### src/rtl/mem_access_ctrl.sv
// MEM-stage sequencer for a variable-latency data memory: runs one req/ack
// transaction per load/store, stalls upstream, bubbles MEM/WB, flags timeouts.
module mem_access_ctrl #(
   parameter int TIMEOUT = 16
) (
   input  logic        clk,
   input  logic        reset,
   input  logic        MemReadMEM,
   input  logic        MemWriteMEM,
   input  logic [31:0] AddrMEM,
   input  logic [31:0] WriteDataMEM,
   output logic        dmem_req,
   output logic        dmem_we,
   output logic [31:0] dmem_addr,
   output logic [31:0] dmem_wdata,
   input  logic        dmem_ack,
   input  logic [31:0] dmem_rdata,
   output logic [31:0] ReadDataMEM,
   output logic        StallPipe,
   output logic        BubbleWB,
   output logic        MemFault
);

   typedef enum logic [1:0] {IDLE, ACCESS, DONE} state_t;

   localparam logic [7:0] CNT_LAST = 8'(TIMEOUT - 1);

   state_t     state, state_nxt;
   logic       op_p0;
   logic       timeout_hit;
   logic [7:0] cnt;

   // A store wins when both request bits are set, so op presence is a plain OR.
   assign op_p0       = MemReadMEM | MemWriteMEM;
   assign timeout_hit = (cnt == CNT_LAST);

   always_ff @(posedge clk) begin
      if (reset) state <= IDLE;
      else       state <= state_nxt;
   end

   always_comb begin
      state_nxt = state;
      case (state)
         IDLE:    if (op_p0) state_nxt = ACCESS;
         ACCESS:  if (dmem_ack || timeout_hit) state_nxt = DONE;
         DONE:    state_nxt = IDLE;
         default: state_nxt = IDLE;
      endcase
   end

   // Stall rises combinationally the cycle an op shows up; reset overrides it.
   always_comb begin
      StallPipe = 1'b0;
      if (!reset)
         StallPipe = (state == ACCESS) || ((state == IDLE) && op_p0);
      BubbleWB = StallPipe;
   end

   // ---- memory port / result registers (ack beats timeout on the last cycle)
   always_ff @(posedge clk) begin
      if (reset) begin
         dmem_req    <= 1'b0;
         dmem_we     <= 1'b0;
         dmem_addr   <= '0;
         dmem_wdata  <= '0;
         ReadDataMEM <= '0;
         MemFault    <= 1'b0;
         cnt         <= '0;
      end else begin
         case (state)
            IDLE: begin
               if (op_p0) begin
                  dmem_addr  <= AddrMEM;
                  dmem_wdata <= WriteDataMEM;
                  dmem_we    <= MemWriteMEM;
                  dmem_req   <= 1'b1;
                  cnt        <= '0;
               end
            end
            ACCESS: begin
               if (dmem_ack) begin
                  if (!dmem_we) ReadDataMEM <= dmem_rdata;
                  dmem_req <= 1'b0;
                  dmem_we  <= 1'b0;
               end else if (timeout_hit) begin
                  MemFault <= 1'b1;
                  if (!dmem_we) ReadDataMEM <= '0;
                  dmem_req <= 1'b0;
                  dmem_we  <= 1'b0;
               end else begin
                  cnt <= cnt + 8'd1;
               end
            end
            default: ;
         endcase
      end
   end

endmodule

### config.mk
export PLATFORM = ihp-sg13g2
export DESIGN_NAME = mem_access_ctrl
export DESIGN_NICKNAME = d
export VERILOG_FILES = /design/src/rtl/mem_access_ctrl.sv
export SDC_FILE = /design/constraint.sdc
export NUM_CORES = 1
export LEC_CHECK = 0
export ABC_CLOCK_PERIOD_IN_PS = 1230
export BUFFER_PORTS_ARGS = -buffer_cell sg13g2_buf_2
export CORE_MARGIN = 18
export CORE_UTILIZATION = 51
export CTS_CLUSTER_SIZE = 5
export DETAILED_ROUTE_END_ITERATION = 6
export PLACE_DENSITY = 0.82
export REMOVE_ABC_BUFFERS = 1
export SYNTH_ARGS = -nofsm -noshare
export SYNTH_HDL_FRONTEND = slang
export SYNTH_SLANG_ARGS = --single-unit
### constraint.sdc
create_clock -name clk -period 1.23 [get_ports clk]
set_input_delay 0.246 -clock clk [delete_from_list [all_inputs] [get_ports clk]]
set_output_delay 0.246 -clock clk [all_outputs]
set_load 0.02 [all_outputs]
# Word level (Yosys, flattened, before mapping)
# Cells that the tools add are included.
# W data, S select, Z words.
[totals] regBits=109 latchBits=0 ramBits=0 romBits=0 input_bits=101 out_inout_bits=101 elab_cells=50 mem_count=0
[op_classes] add_sub_neg=1 mul=0 n_div=0 order_cmp=0 eq_ne=9 n_shift=0 mux=18 bitwise_logic=2 reduce_logical=12
[op_table] op="$mux W32" n=4
[op_table] op="$mux W8" n=3
[op_table] op="$pmux W8 S2" n=1
[op_table] op="$ne A2 B2 Y1 const B" n=6
[op_table] op="$add A8 B1 Y8 const B" n=1
[op_table] op="$eq A8 B4 Y1 const B" n=1
[op_table] op="$reduce_and A4 Y1" n=2
[op_table] op="$reduce_and A3 Y1" n=2
[op_table] op="$mux W1" n=5
[op_table] op="$mux W2" n=2
[op_table] op="$pmux W1 S2" n=2
[op_table] op="$pmux W2 S2" n=1
[op_table] op="$reduce_and A2 Y1" n=2
[op_table] op="$reduce_bool A2 Y1" n=2
[op_table] op="$ne A3 B3 Y1 const B" n=1
[op_table] op="$eq A2 B1 Y1 const B" n=1
[op_table] op="$logic_not A2 Y1" n=1
[op_table] op="$logic_or A1 B1 Y1" n=2
[op_table] op="$logic_and A1 B1 Y1" n=1
[op_table] op="$not A1 Y1" n=1
[op_table] op="$or A1 B1 Y1" n=1

# Depth between registers and ports, before layout
# Gate-level depths: netlist (run 1).
[depth] ltp_word=4 depth_mapped=8 mapped_depth_nobuf=4

# Least setup slack after synthesis (run 1)
# Ideal clock, no wire load.
[synth_path] path_type="in2out" start="input port reset" end="output port StallPipe" arrival_ps=1061 t_required_ps=984 setup_slack_ps=-77 path_stages=5 n_path_buf=4 cell_sequence="buf_1 buf_1 buf_1 nor3_1 buf_1"
[synth_between] elab_chain_len=1
[synth_lines] element="from (decl)" line_no="7" rtl="input logic reset,"
[synth_lines] element="$mux W1" line_no="55" rtl="if (!reset)"
[synth_lines] element="to (decl)" line_no="19" rtl="output logic StallPipe,"
# No other way between the ends.

# Worst setup path in the final report (run 1)
[layout_path] start="register dmem_we" end="output port dmem_we"
[layout_lines] element="from (decl)" line_no="13" rtl="output logic dmem_we,"
[layout_lines] element="from (signal assigned)" line_no="76" rtl="dmem_we <= MemWriteMEM;"
# No word-level cell between the ends.

==> metrics.md, run 1 <==
| Metric | Value |
|---|---|
| Max VDD drop | about 29 mV |
| Clock transition time at the flip-flop clock pins of the worst setup and hold paths | 0.04 ns |
| WL Metal4 | ~380 um |
| Setup ws final | between 0.07 and 0.08 ns |
| Rows | 35 |
| Largest net degree at the start of global routing | 17 |
| Syn Area/Cell | 16.4 um^2 |
| Global route overflow | 0 |
| CTS tree | built |
| Total Routed Length | about 23,000 um |
| Post-place setup slack | 0.0158 ns |
| Max frequency | 0.864 GHz |
| DP Area | about 12,000 um^2 |
| CTS Buffer Depth | 2 |
| Die width | 173 um |
| Synthesized cell area | 9520 um^2 |
| Critical path data arrival time | roughly 0.91 ns |
| Layout Area Growth over Synthesis | 35.7% |
| Xor and xnor area share after synthesis | 0.00152 |
| Slew headroom | 0.900 |
| Num Clock Sinks | ~110 |
| Final setup fails | 0 |
| Vias | approximately 5,000 |
| Tapcells | 0 |
| Most frequent cell after synthesis | nand2_1 |
| Ys Warns | 1 |
| GRT Util Overall | 0.100 |
| Leak | 396 nW |
| Worst Path Class, Setup | reg -> out |
| Hold Slack | ~0.083 ns |
| RSZ-0062 raised after global routing | no |
| Inserted Diodes | 0 |
| Post-synthesis mux area share | 0.00381 |
| Total CTS buffers | 17 |
| Hold Fails Final Rpt | 0 |
| Status | complete, but fails checks |
| RD Place Congestion | approximately 0.56 |
| H-tree levels | 4 |
| Initial antenna violation count | 0 |
| Drt first pass iters | 4 |
| Top cell type's share of synthesized area | 0.561 |
| Post-synth top cells | nand2_1, dfrbpq_1, a21oi_1 |
| Seq/Total Area, Yosys | 0.561 |
| Power per cell area | 624 nW/um^2 |
| Final #Nets | about 1,100 |
| Global-route wire length before repair | about 34,000 um |
| Startpoint Class | flip-flop |
| Detail Route Antenna Nets | 0 |
| Violated checks | fanout limit |
| Area leader, netlist | dfrbpq_1 |
| Final Slew Violations | 0 |
| Top cells by area, synth | dfrbpq_1, nand2_1, a21oi_1 |
| Port bufs | approximately 200 |
| Detailed Route Iter0 Violations | about 230 |
| CP Data Required Time | 0.98 ns |
| Drt wl/cell | between 20 and 25 um |
| Worst-Skew Late Latency | around 0.33 ns |
| Starting density of the core | 0.528 |
| HP Class | in -> reg |
| Vias per inst | around 5.3 |
| Max-Cap Viols | 0 |
| Final instance area | 12,900 um^2 |
| CP max FO | 8 |
| Worst-Margin Slew | between 0.2 and 0.3 ns |
| R2r setup slk | ~0.12 ns |
| Via count of the first global-routing pass | between 5,000 and 6,000 |
| Max-fanout violation count | 1 |
| DPL Wire Length | roughly 19,000 um |
| Synth cell types | 32 |
| Largest family of logic cells by synthesized area | simple AND/OR/NAND/NOR gates |
| Most used DFF post-synth | dfrbpq_1 |
| Kind of end point of the critical path | output port |
| WL Metal2 | approximately 11,000 um |
| Synthesized-area fraction occupied by and/or/nand/nor cells | 0.229 |
| #FFs+latches synth | approximately 110 |
| Synthesized instance count | around 580 |
| Minimum clock period | about 1.2 ns |
| WL Metal3 | 11,000 um |
| Drt drc | 0 |
| Share of cells above drive strength 1 | 0.294 |
| Top-Level Pins | slightly above 200 |
| Die Y | about 170 um |
| Die area | about 30,000 um^2 |
| Root Driver | buf_4 |
| Area fraction in compound gates after synthesis | 0.155 |
| Post-route clock skew | about 0.0054 ns |
| Core Box Area | about 18,000 um^2 |
| Final Cycle Share | 0.941 |
power by group:
group          internal [mW]  switching (mW)
clock network          0.988           0.850
logic                  0.427           0.659
registers               5.06          0.0807
total                   6.47            1.59
stage by stage:
step           std cells  power [mW]  utilization  TNS [ns]
2_1_floorplan        640        5.68            -    -39.57
3_3_place_gp         926        6.20        0.689         0
3_5_place_dp         926        6.25        0.689         0
4_1_cts              946        8.09        0.711         0
5_1_grt              953        8.34        0.716         0
6_report             953        8.07        0.716         0
flip-flops by register name (all words and copies together), names as in the netlist:
signal,flops
dmem_addr,32
dmem_we,1
ReadDataMEM,32
dmem_wdata,32
state,2
cnt,8
dmem_req,1
MemFault,1
area by class of cell:
class,instances,area (um^2)
tie cells,109,791
fillers,868,5120
repair buffers,293,2640
inverters,3,16.3
clock inverters,3,16.3
clock buffers,17,392
flip-flops and latches,109,5340
multi-input cells,419,3720
critical path, cell delays in order, from the launching register on:
cell and delay [ns]:
dfrbpq_1 0.24, buf_8 0.11, buf_2 0.11, buf_2 0.12
layout by cell type (no fill, tap or decap), drive strengths merged:
cell    Yosys  final
nand2b      3      3
o21ai      35     35
or2         1      1
and3        1      1
nor4        2      2
a21oi     103    103
a21o        1      1
and2        6      6
nand3b      2      2
mux2        2      2
or3         1      1
nor3       37     37
nand4       5      5
dfrbpq    109    109
nor2       39     39
tiehi       1    109
and4        1      1
nand3       6      6
nand2     164    164
or4         2      2
a221oi      3      3
buf        50    310
nor2b       4      4
inv         3      6
xnor2       1      1
logic make-up after synthesis:
logic type,Yosys count
AO/OA/AOI/OAI,142
XOR/XNOR,1
buffers and inverters,53
flip-flops,109
multiplexers,2
other,1
AND/OR/NAND/NOR,274
per-layer routing:
metal   up-vias  share of wire  track usage
Metal5        -        0.00061            0
Metal1     2667              -            -
Metal2     2264           0.50        0.239
Metal4        2          0.017            0
Metal3       78           0.48        0.169
path summary, 6_finish.rpt:
path / start / end / cells past startpoint
setup reg to reg: state[0] / dmem_addr[12] / 7
setup / recovery: dmem_we / dmem_we / 3
hold reg to reg: MemFault / MemFault / 2
hold / removal: AddrMEM[1] / dmem_addr[1] / 3
what timing repair did:
action / CTS / global route
hold buffers: 0 / 0
endpoints found under the setup margin: 0 / 46
endpoints found under the hold margin: 0 / 0
setup buffers: 0 / 6
gates resized for setup: 0 / 5
(Power assumes the default switching activity.)
==> run 2, diff against run 1 <==
CORE_MARGIN = unset   (was 18)
PLACE_DENSITY = unset   (was 0.82)
PLACE_DENSITY_LB_ADDON = 0.25   (was unset)
==> run 2 against run 1 <==
The run still ends with fanout limit unresolved; clock skew is 0.0014 ns higher; power hardly changed; cell count is 0.31% lower; worst setup slack better by 0.034 ns; register-to-register slack hardly changed; final area is 0.34% higher; combinational power hardly changed; sequential power hardly changed; largest cell class unchanged; largest power group unchanged.
==> metrics.md, run 2 (synthesized netlist as in run 1, its figures left out) <==
| Metric | Value |
|---|---|
| Global route overflow | 0 (unchanged) |
| Largest stage delay, worst path | 0.23 ns (about the same) |
| Final Slew Violations | 0 (unchanged) |
| GRT Util Overall | 0.0987 (-0.00175) |
| Total CTS buffers | 17 (unchanged) |
| Leak | 394 nW (-0.45%) |
| Tapcells | 0 (unchanged) |
| Max-fanout violation count | 1 (unchanged) |
| R2r startpoint | cnt[2] |
| H-tree levels | 4 (unchanged) |
| Final #Nets | 1,050 (-0.28%) |
| Worst-Skew Late Latency | 0.34 ns (about the same) |
| Drt wl/cell | 23.6 um (-1.3%) |
| Drt drc | 0 (unchanged) |
| Crit path max-delay cell type | dfrbpq_1 |
| HP Class | in -> reg |
| Vias per inst | 5.23 (-0.63%) |
| Top Registers | ReadDataMEM: 32 flops, dmem_addr: 32 flops, dmem_wdata: 32 flops |
| R2R Path End | cnt[6] |
| CTS Buffer Depth | 2 (unchanged) |
| Violated checks | fanout limit |
| Num Clock Sinks | 109 (unchanged) |
| Rows | 35 (unchanged) |
| Core Box Area | 18,000 um^2 (unchanged) |
| Worst Path Class, Setup | reg -> out |
| RSZ-0062 raised after global routing | no |
| Power after layout | 8.07 mW (about the same) |
| Root Driver | buf_4 |
| DP Area | 12,500 um^2 (+0.35%) |
| Final setup fails | 0 (unchanged) |
| Hold Fails Final Rpt | 0 (unchanged) |
| Die width | 172 um (-0.58%) |
| R2r setup slk | 0.12 ns (about the same) |
| Worst-Margin Slew | 0.265 ns (+0.0140 ns) |
| Detail Route Antenna Nets | 0 (unchanged) |
| Total Routed Length | 22,400 um (-1.7%) |
| Port bufs | 201 (unchanged) |
| Max VDD drop | 9.71 mV (-66%) |
| Drt first pass iters | 4 (unchanged) |
| Most common cell after layout, fill and taps aside | buf_2 |
| Most frequent cells in the layout | buf_2, nand2_1, tiehi |
| Status | complete, but fails checks |
| CP delay by family, top | flip-flops |
| Critical path data arrival time | 0.88 ns (-0.03 ns) |
| CTS tree | built |
| Initial antenna violation count | 0 (unchanged) |
| Cell Chain, Critical Path | nor2_1 -> nor3_1 -> buf_2 |
| Critical path depth | 3 (unchanged) |
| Inserted Diodes | 0 (unchanged) |
| Post-route clock skew | 0.00686 ns (+0.00145 ns) |
| Kind of end point of the critical path | output port |
| WP buf/inv | 1 (-2) |
| Slew headroom | 0.894 (-0.00558) |
| Hold Crit Start | WriteDataMEM[1] |
| Startpoint Class | flip-flop |
| CP Data Required Time | 0.98 ns (about the same) |
| DPL Wire Length | 18,400 um (-2.5%) |
| RD Place Congestion | 0.542 (-3.7%) |
| Layout Area Growth over Synthesis | 36.1% |
| Clock transition time at the flip-flop clock pins of the worst setup and hold paths | 0.04 ns (about the same) |
| Power per cell area | 623 nW/um^2 (-0.29%) |
| Global-route wire length before repair | 33,600 um (-1.9%) |
| R2R cell count | 5 (-2) |
| Final Cycle Share | 0.913 (-0.0275) |
| Final instance area | 13,000 um^2 (+0.34%) |
| Die Y | 172 um (-0.58%) |
| CP max FO | 5 (-3) |
| Critical path startpoint | state[0] |
| Starting density of the core | 0.528 (unchanged) |
| Minimum clock period | 1.12 ns (-0.0338 ns) |
| Detailed Route Iter0 Violations | 215 (-5.7%) |
| Largest net degree at the start of global routing | 17 (unchanged) |
| Hold path cells | 3 (unchanged) |
| Top-Level Pins | 202 (unchanged) |
| Max-Cap Viols | 0 (unchanged) |
| Via count of the first global-routing pass | 5,151 (-1.8%) |
| Vias | 4,964 (-0.94%) |
| Worst hold endpoint | dmem_wdata[1] |
| Share of cells above drive strength 1 | 0.300 (+0.00619) |
| Die area | 29,500 um^2 (-1.2%) |
| Max frequency | 0.890 GHz (+3.0%) |
[run 2: cell type report]
type	count	area (um^2)
tie cells	109	791
fillers	869	5070
inverters	3	16.3
repair buffers	290	2660
flip-flops and latches	109	5340
clock inverters	3	16.3
clock buffers	17	392
multi-input cells	419	3740
[run 2: worst max path at each step]
stage	to	slack [ns]
after global routing	ReadDataMEM[4]	0.004
final	StallPipe	0.11
after CTS	dmem_addr[0]	0.03
after detailed placement	dmem_addr[22]	-0.19
after global placement	dmem_addr[26]	0.08
after floorplan	ReadDataMEM[0]	-0.61
[run 2: worst register-to-register path: stages (launching register included)]
cell	delay, ns
dfrbpq_1	0.21
and4_1	0.21
buf_1	0.17
nand3_1	0.13
or4_1	0.21
nand3b_1	0.06
[run 2: per-layer routing]
metal	vias to the layer above	wire length (um)	global-route usage	part of all wire
Metal2	2227	11500	0.239	0.51
Metal3	80	10500	0.163	0.47
Metal4	0	385	0	0.017
Metal1	2657	-	-	-
Metal5	-	0	0	0
[run 2: through the flow]
step	util	setup WS (ns)	TNS, ns	cells	hold WS (ns)
2_1_floorplan	-	-0.613	-39.57	640	0.288
3_3_place_gp	0.690	0.0786	0	925	0.277
3_5_place_dp	0.691	-0.193	-2.87	929	0.290
4_1_cts	0.715	0.0259	0	950	0.0665
5_1_grt	0.719	0.00450	0	950	0.0486
6_report	0.719	0.106	0	950	0.0807
[run 2: where the power goes]
group          switching, mW  internal [mW]  total (mW)
clock network          0.848          0.989        1.84
registers             0.0831           5.06        5.14
logic                  0.654          0.434        1.09
[run 2: repair_timing]
| action | CTS | global route |
|---|---|---|
| setup buffers | 1 | 1 |
| endpoints found under the setup margin | 17 | 41 |
| pin swaps | 1 | 0 |
| hold buffers | 0 | 0 |
| gates resized for setup | 3 | 12 |
==> run 3, diff against run 2 <==
SETUP_SLACK_MARGIN = 0.3   (was unset)
==> run 3 against run 2 <==
The run still ends with fanout limit unresolved; combinational power rose by 76%; clock skew fell by 0.0028 ns; core utilization rose by 16 points; critical path depth rose by 5; first-iteration DRC count rose to 2.5 times the previous value; die area did not move; largest cell class unchanged.
==> metrics.md, run 3 (synthesized netlist as in run 1, its figures left out) <==
| Metric | Value |
|---|---|
| Total Routed Length | 33,500 um (+50%) |
| CTS tree | built |
| Final #Nets | 1,073 (+2.2%) |
| Core Box Area | 18,000 um^2 (unchanged) |
| Drt first pass iters | 4 (unchanged) |
| Port bufs | 201 (unchanged) |
| CP max FO | 8 (+3) |
| Kind of end point of the critical path | flip-flop |
| Hold Crit Start | WriteDataMEM[22] |
| HP Class | in -> reg |
| Critical path startpoint | state[1] |
| Inserted Diodes | 0 (unchanged) |
| Layout Area Growth over Synthesis | 67.0% |
| Total CTS buffers | 17 (unchanged) |
| Critical path data arrival time | 1.27 ns (+0.39 ns) |
| H-tree levels | 4 (unchanged) |
| Max-fanout violation count | 1 (unchanged) |
| Slew headroom | 0.888 (-0.00639) |
| CP Data Required Time | 1.42 ns (+0.44 ns) |
| Initial antenna violation count | 0 (unchanged) |
| Max-Cap Viols | 0 (unchanged) |
| Worst Path Class, Setup | reg -> reg |
| Die width | 172 um (unchanged) |
| Post-route clock skew | 0.00408 ns (-0.00278 ns) |
| Crit path max-delay cell type | dfrbpq_2 |
| WL Metal4 | 2940 um (+660%) |
| Largest stage delay, worst path | 0.21 ns (-0.02 ns) |
| Worst-Margin Slew | 0.281 ns (+0.0160 ns) |
| Most frequent cells in the layout | buf_2, tiehi, buf_8 |
| # fillers | 467 (-46%) |
| CTS Buffer Depth | 2 (unchanged) |
| Cell Chain, Critical Path | nor2_2 -> and2_2 -> buf_8 -> buf_8 -> buf_16 -> buf_16 -> nand2_2 -> a21oi_1 |
| Tapcells | 0 (unchanged) |
| Detailed Route Iter0 Violations | 538 (+150%) |
| Worst-Skew Late Latency | 0.34 ns (about the same) |
| Largest net degree at the start of global routing | 17 (unchanged) |
| Drt wl/cell | 34.4 um (+46%) |
| Starting density of the core | 0.528 (unchanged) |
| Global route overflow | 0 (unchanged) |
| Startpoint Class | flip-flop |
| Max frequency | 0.924 GHz (+3.9%) |
| DPL Wire Length | 18,400 um (unchanged) |
| Detail Route Antenna Nets | 0 (unchanged) |
| RSZ-0062 raised after global routing | yes |
| Clock transition time at the flip-flop clock pins of the worst setup and hold paths | 0.04 ns (about the same) |
| RD Place Congestion | 0.542 (unchanged) |
| Most common cell after layout, fill and taps aside | buf_2 |
| Final Cycle Share | 0.880 (-0.0339) |
| Register area | 5460 um^2 (+2.2%) |
| GRT Util Overall | 0.111 (+0.0128) |
| Final Slew Violations | 0 (unchanged) |
| DP Cell Count | 929 (unchanged) |
| Final setup fails | 0 (unchanged) |
| Count of non-filler cells in the finished layout | 973 (+2.4%) |
| Hold Slack | 0.0815 ns (+0.000772 ns) |
| WL Metal2 | 17,400 um (+52%) |
| Violated checks | fanout limit |
| Hold-fix buffers, CTS | 0 (unchanged) |
| Root Driver | buf_4 |
| Top Registers | ReadDataMEM: 32 flops, dmem_addr: 32 flops, dmem_wdata: 32 flops |
| Share of cells above drive strength 1 | 0.572 (+0.272) |
| Setup TNS | 0 ns (unchanged) |
| Leak | 335 nW (-15%) |
| Hold Fails Final Rpt | 0 (unchanged) |
| Combined area of the multi-input logic cells | 4550 um^2 (+22%) |
| Power after layout | 9.10 mW (+13%) |
| WL Metal3 | 13,100 um (+25%) |
| Vias per inst | 6.28 (+20%) |
| Top-Level Pins | 202 (unchanged) |
| Global-route wire length before repair | 37,400 um (+11%) |
| Die area | 29,500 um^2 (unchanged) |
| Drt drc | 0 (unchanged) |
| Minimum clock period | 1.08 ns (-0.0417 ns) |
| Power per cell area | 572 nW/um^2 (-8.1%) |
| Rows | 35 (unchanged) |
| Num Clock Sinks | 109 (unchanged) |
| Max VDD drop | 10.2 mV (+5.1%) |
| R2r startpoint | state[1] |
| Die Y | 172 um (unchanged) |
| Status | complete, but fails checks |
| Via count of the first global-routing pass | 5,442 (+5.6%) |
| Vias | 6,115 (+23%) |
## run 3: cell types whose count changed in the layout (fill, tap and decap cells not counted), moves of 5 or more
cell      change
nand2_2      +71
nor3_1       -27
buf_4         +5
dfrbpq_1     -65
buf_2        -55
buf_16       +19
nand2_1      -71
buf_8        +73
a21oi_1      -63
a21oi_2      +63
dfrbpq_2     +65
nor3_2       +27
buf_1        -19
## run 3: repair_timing
action,4_1_cts,5_1_grt
setup buffers,13,11
pin swaps,50,87
cloned,0,0
hold endpoints to repair,0,0
setup endpoints to repair,112,172
resized for setup,185,232
## run 3: worst paths after layout
path / to / slack [ns] / cells after the start
min: dmem_wdata[22] / 0.08 / 3
max reg2reg: dmem_wdata[4] / 0.15 / 8
min reg2reg: dmem_wdata[10] / 0.31 / 2
max: dmem_wdata[4] / 0.15 / 8
## run 3: layer usage
layer   vias up  global-route usage  share of wire
Metal1     2717                   -              -
Metal2     2978               0.283           0.52
Metal3      418               0.173           0.39
Metal4        2             0.00123          0.088
Metal5        -                   0        0.00051
## run 3: layout make-up
type,instances,area share
sequential,109,0.343
timing repair buffer,313,0.294
inverter,3,0.00103
clock buffer,17,0.0246
multi-input combinational,419,0.286
clock inverter,3,0.00103
tie,109,0.0497
## run 3: stage by stage
| step | area, um^2 | util | worst slack [ns] |
|---|---|---|---|
| finish | 15900 | 0.882 | 0.148 |
| global route | 15900 | 0.882 | 0.0636 |
| CTS | 14200 | 0.786 | 0.175 |
| detailed placement | 12500 | 0.691 | -0.193 |
| global placement | 12400 | 0.690 | 0.0786 |
| floorplan | 9850 | - | -0.613 |
## run 3: report_power, final
group	internal [mW]	total, mW	switching [mW]
Clock	0.991	1.95	0.955
Sequential	5.09	5.23	0.131
Combinational	0.975	1.92	0.949
## run 3: worst max-delay path, delay by kind of cell, from the launching register on
family	cells	cell delay [ns]
compound gates	1	0.12
buf+inv	4	0.31
flops	1	0.21
simple gates	3	0.28
